[src/rtl/decoder_scan.sv]
// decoder_scan: N-to-2^N one-hot decoder with registered outputs.
// Direct mode decodes A. Scan mode steps through the lines, holding each for DWELL cycles.
// Optional line mask with skip-scan: define DECODER_SCAN_SKIP_EN.
module decoder_scan #(
  parameter int unsigned N          = 3,
  parameter int unsigned DWELL      = 4,
  parameter bit          ACTIVE_LOW = 1'b0
) (
  input  logic                clk,
  input  logic                rst,
  input  logic                E,
  input  logic                mode,
  input  logic [N-1:0]        A,
`ifdef DECODER_SCAN_SKIP_EN
  input  logic [(2**N)-1:0]   mask,
`endif
  output logic [(2**N)-1:0]   S,
  output logic [N-1:0]        idx,
  output logic                wrap
);

  localparam int unsigned OUT_W = 2 ** N;
  localparam int unsigned CNT_W = (DWELL > 1) ? $clog2(DWELL) : 1;
  localparam logic [CNT_W-1:0] CNT_LAST = CNT_W'(DWELL - 1);
  localparam logic [OUT_W-1:0] S_OFF    = {OUT_W{ACTIVE_LOW}};
  localparam logic [OUT_W-1:0] POL      = {OUT_W{ACTIVE_LOW}};

  typedef enum logic [1:0] {
    ST_IDLE,
    ST_DIRECT,
    ST_SCAN
  } state_t;

  state_t           state_q, state_d;
  logic [OUT_W-1:0] s_q, s_d;
  logic [N-1:0]     idx_q, idx_d;
  logic             wrap_q, wrap_d;
  logic [CNT_W-1:0] cnt_q, cnt_d;

  logic [OUT_W-1:0] en_mask;
  logic             any_en;
  logic [N-1:0]     low_idx;
  logic [N-1:0]     nxt_idx;
  logic [N-1:0]     cand;

`ifdef DECODER_SCAN_SKIP_EN
  assign en_mask = mask;
`else
  assign en_mask = {OUT_W{1'b1}};
`endif

  assign any_en = |en_mask;

  // Lowest enabled line and next enabled line above idx (wrapping); idx itself if it is the only one
  always_comb begin
    low_idx = '0;
    nxt_idx = idx_q;
    cand    = idx_q;
    for (int k = int'(OUT_W) - 1; k >= 0; k--) begin
      if (en_mask[N'(k)]) low_idx = N'(k);
    end
    for (int k = int'(OUT_W); k >= 1; k--) begin
      cand = idx_q + N'(k);
      if (en_mask[cand]) nxt_idx = cand;
    end
  end

  // Next state and next registered outputs
  always_comb begin
    state_d = state_q;
    s_d     = S_OFF;
    idx_d   = idx_q;
    wrap_d  = 1'b0;
    cnt_d   = '0;

    if (!E)         state_d = ST_IDLE;
    else if (!mode) state_d = ST_DIRECT;
    else            state_d = ST_SCAN;

    case (state_d)
      ST_DIRECT: begin
        idx_d = A;
        s_d   = ((OUT_W'(1) << A) & en_mask) ^ POL;
      end
      ST_SCAN: begin
        if (state_q != ST_SCAN) begin
          // Entry: restart at the first enabled line, no wrap pulse
          if (any_en) begin
            idx_d = low_idx;
            s_d   = (OUT_W'(1) << low_idx) ^ POL;
          end
        end else if (cnt_q == CNT_LAST) begin
          if (any_en) begin
            idx_d  = nxt_idx;
            s_d    = (OUT_W'(1) << nxt_idx) ^ POL;
            wrap_d = (nxt_idx <= idx_q);
          end
        end else begin
          cnt_d = cnt_q + CNT_W'(1);
          s_d   = ((OUT_W'(1) << idx_q) & en_mask) ^ POL;
        end
      end
      default: begin
        // Idle: lines off, idx holds
      end
    endcase
  end

  // State and output registers, synchronous reset
  always_ff @(posedge clk) begin
    if (rst) begin
      state_q <= ST_IDLE;
      s_q     <= S_OFF;
      idx_q   <= '0;
      wrap_q  <= 1'b0;
      cnt_q   <= '0;
    end else begin
      state_q <= state_d;
      s_q     <= s_d;
      idx_q   <= idx_d;
      wrap_q  <= wrap_d;
      cnt_q   <= cnt_d;
    end
  end

  assign S    = s_q;
  assign idx  = idx_q;
  assign wrap = wrap_q;

endmodule

[config.mk]
export PLATFORM = asap7
export DESIGN_NAME = decoder_scan
export DESIGN_NICKNAME = d
export VERILOG_FILES = /design/src/rtl/decoder_scan.sv
export SDC_FILE = /design/constraint.sdc
export NUM_CORES = 1
export LEC_CHECK = 0
export BUFFER_PORTS_ARGS = -buffer_cell BUFx2_ASAP7_75t_R
export CORE_UTILIZATION = 25
export CORNER = WC
export CTS_CLUSTER_SIZE = 25
export DETAILED_ROUTE_END_ITERATION = 7
export GPL_TIMING_DRIVEN = 0
export SLEW_MARGIN = 5
export SYNTH_ARGS = -nofsm -noshare
export SYNTH_HDL_FRONTEND = slang
export SYNTH_SLANG_ARGS = --single-unit
[constraint.sdc]
# times in ps, capacitances in fF
create_clock -name clk -period 325 [get_ports clk]
set_input_delay 32.5 -clock clk [delete_from_list [all_inputs] [get_ports clk]]
set_output_delay 32.5 -clock clk [all_outputs]
set_load 0.5 [all_outputs]
=== After elaboration in Yosys (flattened, before gate mapping) ===
Memories as Yosys holds them, arrays and structs flattened.
Cells that the tools add are included.

* Reduce and logical (&&, ||, !) cells: 4
* Add/sub/neg operators: 8
* Bitwise operators: 2
* Shift-type cells: 3
* Order comparisons: 8
* Mux-type cells: 22
* Equality and inequality tests: 5

{| class="wikitable"
|+ Operators with widths
! operator !! count
|-
| $lt 3x4->1 const B || 7
|-
| $mux 3 || 9
|-
| $shl 1x3->8 const A || 3
|-
| $mux 8 || 2
|-
| $pmux 8 s2 || 1
|-
| $add 3x3->3 const B || 4
|-
| $reduce_or 4->1 || 2
|-
| $mux 1 || 7
|-
| $add 3x2->3 const B || 2
|-
| $pmux 3 s2 || 1
|-
| $eq 2x2->1 const B || 2
|-
| $mux 2 || 2
|-
| $add 3x1->3 const B || 1
|-
| $le 3x3->1 || 1
|-
| $ne 3x3->1 const B || 1
|-
| $add 2x1->2 const B || 1
|-
| $eq 2x1->1 const B || 1
|-
| $ne 2x2->1 const B || 1
|-
| $not 1->1 || 2
|-
| $reduce_and 2->1 || 1
|-
| $reduce_bool 2->1 || 1
|}

* Logic and storage cells: 64
* ROM bits: 56
* Register bits: 16
* Bits of input ports: 7
* Output and inout bits: 12
* Memories kept: 7

{| class="wikitable"
|+ Memories
! memory !! depth !! bits a word !! rd ports !! clocked after Yosys merged registers in !! wr ports !! line !! source
|-
| (name not given) || 8 || 1 || 1 || 0 || 0 || 64 || <nowiki>if (en_mask[cand]) nxt_idx = cand;</nowiki>
|-
| (name not given) || 8 || 1 || 1 || 0 || 0 || 64 ||
|-
| (name not given) || 8 || 1 || 1 || 0 || 0 || 64 ||
|-
| (name not given) || 8 || 1 || 1 || 0 || 0 || 64 ||
|-
| (name not given) || 8 || 1 || 1 || 0 || 0 || 64 ||
|-
| (name not given) || 8 || 1 || 1 || 0 || 0 || 64 ||
|-
| 1 more memories || - || - || - || - || - || - ||
|}

=== Depth between registers and ports, before layout ===
Gate-level depths: netlist (run 1).

* Depth in word-level cells: 14
* Mapped depth: 6
* Gate-level depth less buffers: 4

=== Worst setup path after synthesis (run 1) ===
No wires, ideal clock.

* Path type: register -> register
* From: register idx_q[0], in the netlist idx[0]
* To: register s_q[6], in the netlist S[6]
* Stages on the path, launching flop included: 6
* Period minus slack after synthesis: 335.5 ps
* Arrival: 326.4 ps
* Setup time: 9.2 ps
* Required time: 315.8 ps
* Path buffers: 1
* Path slack: -10.5 ps
* Cells stage by stage: DFFHQNx1 -> BUFx6f -> OR4x2 -> XNOR2x1 -> OA211x2 -> OA21x2

* Longest elaborated chain between the ends: 14
* Elaborated cells between the ends (all ways): 33
* Classes of those cells: add/sub: 7; shift: 2; mux: 17; memory: 7

{| class="wikitable"
|+ RTL lines
! what !! line !! source
|-
| start, declared || 36 || <nowiki>logic [N-1:0] idx_q, idx_d;</nowiki>
|-
| start signal, assigned || 120 || <nowiki>idx_q <= idx_d;</nowiki>
|-
| $add 3x3->3 || 63 || <nowiki>cand = idx_q + N'(k);</nowiki>
|-
| $mem_v2 8x1 || - ||
|-
| $mux 1 (implied by the code) || 64 ||
|-
| $mux 3 (7 in series) || 64 ||
|-
| $shl 1x3->8 || 95 || <nowiki>s_d = (OUT_W'(1) << nxt_idx) ^ POL;</nowiki>
|-
| $mux 8 * || 92 || <nowiki>end else if (cnt_q == CNT_LAST) begin</nowiki>
|-
| $mux 8 * || 86 || <nowiki>if (state_q != ST_SCAN) begin</nowiki>
|-
| $pmux 8 s2 * || 80 || <nowiki>case (state_d)</nowiki>
|-
| end signal, assigned || 113 || <nowiki>s_q <= S_OFF;</nowiki>
|-
| end signal, assigned || 119 || <nowiki>s_q <= s_d;</nowiki>
|-
| end, declared || 35 || <nowiki>logic [OUT_W-1:0] s_q, s_d;</nowiki>
|}

Mark *: on every way between the ends. The rest lies on a longest branch, timed or not. The select of a mux whose other input is x is not followed.
A chain may end at the register's enable or synchronous reset.

=== Worst setup path after layout (run 1) ===
* From: register cnt_q[1]
* To: register s_q[0], in the netlist S[0]

* Longest elaborated chain between the ends: 4

{| class="wikitable"
|+ RTL lines
! what !! line !! source
|-
| start, declared || 38 || <nowiki>logic [CNT_W-1:0] cnt_q, cnt_d;</nowiki>
|-
| start signal, assigned || 122 || <nowiki>cnt_q <= cnt_d;</nowiki>
|-
| $eq 2x2->1 || 92 ||
|-
| $mux 8 || 92 ||
|-
| $mux 8 || 86 ||
|-
| $pmux 8 s2 || 80 ||
|}

No other way between the ends.

==> run metrics, run 1 <==
outcome finished with violations; failing checks setup timing; placed cells 169; Max Cap Violations 0; Ys Warns 1; Mapped Nets approximately 110; WL final 239 um; final slew viol count 0; crit path cell chain BUFx3, OA211x2, AND2x2, OR4x1, AO32x1; Yosys cell types 22; leakage between 200 and 250 nW; fin crit period around 330 ps; crit end category flip-flop; CP startpoint kind flip-flop; Final setup viols 5; pwr/cell area 5490 nW/um2; fin cells 182; number of inserted diodes 0; GP Congestion 0.493; CP Class flip-flop to flip-flop; Clock Sinks 16; Core ar. 47.4 um2; max frequency 3.01 GHz; clock latency on the worst-skew pair 64 ps; port bufs 18; Final nets 140; # DRC 0; Comb pwr share 0.178; critical path data required time 392 ps; Clock power frac 0.290; sequential share of power 0.533; Die W 9.06 um; Hold Crit Class primary input to flip-flop; Max VDD drop 0.00137 V; Rel. slew slack 0.716; crit-path max cell delay 104 ps; cell count after synthesis between 100 and 150; # rows 25; Psw between 20 and 25 uW; pin count of the biggest net entering global routing 11; crit path DAT 399 ps; vias in the first global route 894; Final period util 1.02; die area 82.1 um2; HPWL Detailed 179 um; Pint roughly 66 uW; CTS tree done; RSZ-0062 raised after global routing true; GR Util All Layers 0.0382; Power Total slightly below 90 uW; Die Y-Extent approximately 9 um; first-pass GRT wire length 387 um; H-Tree Depth 1; Yosys reg bits 16; initial DRC count 28; Via Count 922; layout cell share with drive strength beyond 1 0.462; P&R area growth vs syn 30.4%; synthesized area between 10 and 15 um2; Mean Syn Cell Area between 0.1 and 0.15 um2; DR vias/cell 5.07; switching part of the total 0.254; worst slew pin tran 91.0 ps; total gr overflow 0; Seq/Total Area, Yosys 0.374; Num CTS Buffers 3; post-DR wirelength/cell 1.31 um; Slowest cell on crit path DFFHQNx1; antenna-violating nets left 0; clk_skew approximately 5.5 ps; Final Hold Violating Endpoints 0; IO Count 19; CP Max Fanout 4; Pre-antenna DRT Iters 2; clock-pin slew on the worst setup and hold paths 44 ps; worst-case clock buffer depth 2; PnR worst setup slack -6.88 ps; Initial Util 0.263; CTS Root Cell BUFx2
[flip-flops by register name, summed over array words and instances (netlist names)]
register,cells
cnt_q,2
wrap,1
S,8
state_q,2
idx,3
[area by class of cell]
| cell class | instances | area [um2] |
|---|---|---|
| fillers | 235 | 31.1 |
| multi-input cells | 60 | 6.37 |
| flip-flops and latches | 16 | 4.67 |
| repair buffers | 31 | 2.38 |
| well taps | 50 | 1.46 |
| inverters | 19 | 0.860 |
| clock buffers | 4 | 0.335 |
| plain buffers | 2 | 0.190 |
[layer usage]
layer / wire length (um) / global-route usage / part of all wire / vias to the layer above
M1: - / - / - / 399
M2: 94 / 0.0777 / 0.39 / 470
M3: 112 / 0.0742 / 0.47 / 46
M4: 23 / 0.0233 / 0.096 / 7
M5: 8 / 0.0114 / 0.033 / 0
M6: 0 / 0 / 0 / 0
M7: 0 / 0 / 0 / -
[metrics by stage]
step / setup slack (ps) / util / TNS, ps / hold WS, ps / instance area, um2
detailed placement: -19.2 / 0.322 / -105 / 63.4 / 15.2
global placement: -17.2 / 0.322 / -76.3 / 63.8 / 15.2
floorplan: -7.88 / - / -24.0 / 29.6 / 12.5
global route: -12.6 / 0.343 / -63.4 / 4.94 / 16.3
finish: -6.88 / 0.343 / -18.9 / 9.15 / 16.3
CTS: -19.4 / 0.343 / -61.3 / 7.34 / 16.2
[placed cells by master (no fill, tap or decap)]
cell      synthesis  routed
BUFx3             1       8
XNOR2x2           2       2
OR4x2             1       1
XNOR2x1           2       2
BUFx4f            0       2
NAND2x1           3       3
AO221x1           2       2
NOR2x1            7       7
AO31x2            1       1
OA21x2            7       7
AND4x1            5       4
AO32x1            4       4
AND3x1           13      13
INVx2             1       2
AND4x2            0       1
AO21x1            2       2
BUFx2             3      27
XOR2x2            1       1
DFFHQNx1         16      16
AND2x2            5       5
INVx1            18      17
OA211x2           4       4
OR4x1             1       1
[logic make-up (layout without fill, tap and decap cells)]
kind of cell,Yosys count,count (layout),synth area share
buffers and inverters,25,56,0.116
and+or+nand+nor,35,35,0.255
DFF,16,16,0.374
AOI/OAI and AO/OA,20,20,0.188
xor gates and xnor gates,5,5,0.0667
[critical path, delay by kind of cell, from the launching register on]
family / cells / cell delay, ps
AND/OR/NAND/NOR: 2 / 90
AO/OA/AOI/OAI: 2 / 97
buffers and inverters: 1 / 43
flip-flops: 1 / 104
[timing repair]
action                                 in CTS  in global routing
resized for setup                           3                  3
hold buffers                                2                  0
setup endpoints to repair                   9                 11
gates cloned                                0                  0
setup buffers                               8                  3
pin swaps                                   7                  8
endpoints found under the hold margin       2                  0
[synthesized netlist by cell type]
cell type	number	area, um2
INVx1	18	0.787
DFFHQNx1	16	4.67
AND3x1	13	1.14
NOR2x1	7	0.612
OA21x2	7	0.714
AND2x2	5	0.437
AND4x1	5	0.510
AO32x1	4	0.467
OA211x2	4	0.467
BUFx2	3	0.219
NAND2x1	3	0.262
AO21x1	2	0.175
AO221x1	2	0.292
BUFx6f	2	0.292
XNOR2x1	2	0.350
XNOR2x2	2	0.321
AO31x2	1	0.233
BUFx3	1	0.0875
INVx2	1	0.0583
OR4x1	1	0.102
OR4x2	1	0.117
XOR2x2	1	0.160
[final timing paths]
check / from / end / slack [ps] / cells after the start
max reg2reg: cnt_q[1]$_SDFF_PP0_ / S[0]$_SDFF_PP0_ / -7 / 5
max: cnt_q[1]$_SDFF_PP0_ / S[0]$_SDFF_PP0_ / -7 / 5
min: rst / state_q[1]$_SDFF_PP0_ / 9 / 3
min reg2reg: cnt_q[0]$_SDFF_PP0_ / cnt_q[0]$_SDFF_PP0_ / 96 / 1
[power groups by stage]
stage               sequential, mW  combinational (mW)  clock [mW]
global placement            0.0493              0.0153           0
global route                0.0476              0.0166      0.0282
detailed placement          0.0493              0.0154           0
CTS                         0.0474              0.0167      0.0267
finish                      0.0476              0.0159      0.0259
floorplan                   0.0493              0.0113           0
Power figures use the tool's default switching activity.
==> run 2, diff against run 1 <==
- BUFFER_PORTS_ARGS: -buffer_cell BUFx2_ASAP7_75t_R -> -buffer_cell BUFx4_ASAP7_75t_R
- CELL_PAD_IN_SITES_DETAIL_PLACEMENT: not set -> 0
- CELL_PAD_IN_SITES_GLOBAL_PLACEMENT: not set -> 2
- PLACE_DENSITY_LB_ADDON: not set -> 0.12
==> run 2 against run 1 <==
  * The run still ends with setup timing unresolved
  * Global-route usage grew 0.83 points
  * Combinational power grew 16%
  * Flip-flop and latch count is the same
  * Setup slack lost 7.8 ps
==> run metrics, run 2 (synthesized netlist as in run 1, its figures left out) <==
outcome finished with violations; failing checks setup timing; pin count of the biggest net entering global routing 11 (unchanged); CP Class flip-flop to flip-flop; GR Util All Layers 0.0465 (+0.00828); port bufs 18 (unchanged); leakage 239 nW (+18%); Rel. slew slack 0.722 (+0.00648); CTS tree done; hold depth 3 (unchanged); CP Max Fanout 4 (unchanged); Max VDD drop 0.000942 V (-31%); first-pass GRT wire length 458 um (+18%); Max Cap Violations 0 (unchanged); # DRC 0 (unchanged); Via Count 965 (+4.7%); Num CTS Buffers 3 (unchanged); H-Tree Depth 1 (unchanged); reg2reg path depth 5 (unchanged); DP Area 15.8 um2 (+3.4%); fin crit period 340 ps (+7.83 ps); Die W 9.06 um (unchanged); Core ar. 47.4 um2 (unchanged); post-route cell area 17.3 um2 (+6.2%); antenna-violating nets left 0 (unchanged); Final setup viols 5 (unchanged); layout cell share with drive strength beyond 1 0.500 (+0.0379); die area 82.1 um2 (unchanged); Power Total 92.7 uW (+3.8%); worst slew pin tran 88.9 ps (-2.07 ps); Clock Sinks 16 (unchanged); Hold Crit Class primary input to flip-flop; crit end category flip-flop; clock-pin slew on the worst setup and hold paths 46 ps (+2 ps); CP startpoint kind flip-flop; Die Y-Extent 9.06 um (unchanged); vias in the first global route 986 (+10%); most frequent cells in the layout BUFx4 (18), BUFx2 (17), DFFHQNx1 (16); RSZ-0062 raised after global routing true; GP Congestion 0.480 (-2.7%); commonest non-fill, non-tap cell in the layout BUFx4; clock latency on the worst-skew pair 66 ps (+2 ps); Final Hold Violating Endpoints 0 (unchanged); placed cells 169 (unchanged); CTS Root Cell BUFx2; P&R area growth vs syn 38.5%; clk_skew 5.35 ps (-0.164 ps); initial DRC count 18 (-36%); WL final 279 um (+17%); max reg flops 8 (unchanged); post-DR wirelength/cell 1.50 um (+14%); total gr overflow 0 (unchanged); DR vias/cell 5.19 (+2.4%); final slew viol count 0 (unchanged); Pre-antenna DRT Iters 3 (+1); number of inserted diodes 0 (unchanged); PnR worst setup slack -14.7 ps (-7.83 ps); # rows 25 (unchanged); HPWL Detailed 200 um (+12%); Final nets 144 (+2.9%); Final period util 1.05 (+0.0241); worst-case clock buffer depth 2 (unchanged); max frequency 2.94 GHz (-2.3%); fin cells 186 (+2.2%); critical path data required time 392 ps (about the same); pwr/cell area 5370 nW/um2 (-2.2%); Initial Util 0.263 (unchanged); IO Count 19 (unchanged); crit path DAT 406 ps (+7 ps)
-- run 2: metal layers --
metal	track usage	routed length [um]	up-vias
M5	0.0200	9	0
M6	0	0	0
M1	-	-	409
M3	0.0926	142	37
M7	0	0	-
M2	0.0948	107	507
M4	0.0191	19	12
-- run 2: final cells by class --
type | count | area (um2)
multi-input combinational | 60 | 6.43
inverter | 19 | 0.904
buffer | 5 | 0.583
fill | 264 | 30.1
tap | 50 | 1.46
sequential | 16 | 4.67
timing repair buffer | 32 | 2.89
clock buffer | 4 | 0.335
-- run 2: path summary, 6_finish.rpt --
check | to | startpoint | slack, ps
worst min-delay path | state_q[1]$_SDFF_PP0_ | rst | 14
worst max register to register | S[6]$_SDFF_PP0_ | idx[0]$_SDFFE_PP0P_ | -15
worst min register to register | cnt_q[0]$_SDFF_PP0_ | cnt_q[0]$_SDFF_PP0_ | 130
worst max-delay path | S[6]$_SDFF_PP0_ | idx[0]$_SDFFE_PP0P_ | -15
-- run 2: worst max-delay path, stage by stage (launching register included) --
cell	delay [ps]
DFFHQNx1	88
BUFx6f	34
OR4x2	83
XNOR2x1	42
OA211x2	56
OA21x2	37
-- run 2: what timing repair did --
item	CTS	global route
setup buffers	11	1
hold endpoints to repair	1	1
endpoints found under the setup margin	9	10
hold buffers	1	1
pin swaps	5	6
resized for setup	4	5
-- run 2: stage by stage --
step | setup slack, ps | TNS (ps) | hold slack, ps | utilization
floorplan | -7.88 | -24.0 | 29.6 | -
global placement | -21.3 | -153 | 70.5 | 0.333
detailed placement | -19.3 | -142 | 70.8 | 0.333
CTS | -15.9 | -45.6 | 2.65 | 0.358
global route | -21.3 | -89.6 | 9.62 | 0.364
finish | -14.7 | -45.7 | 13.7 | 0.364
-- run 2: power by group --
| group | switching [mW] | internal (mW) |
|---|---|---|
| combinational | 0.00854 | 0.00963 |
| sequential | 0.000521 | 0.0468 |
| clock | 0.0152 | 0.0118 |
| total | 0.0243 | 0.0682 |
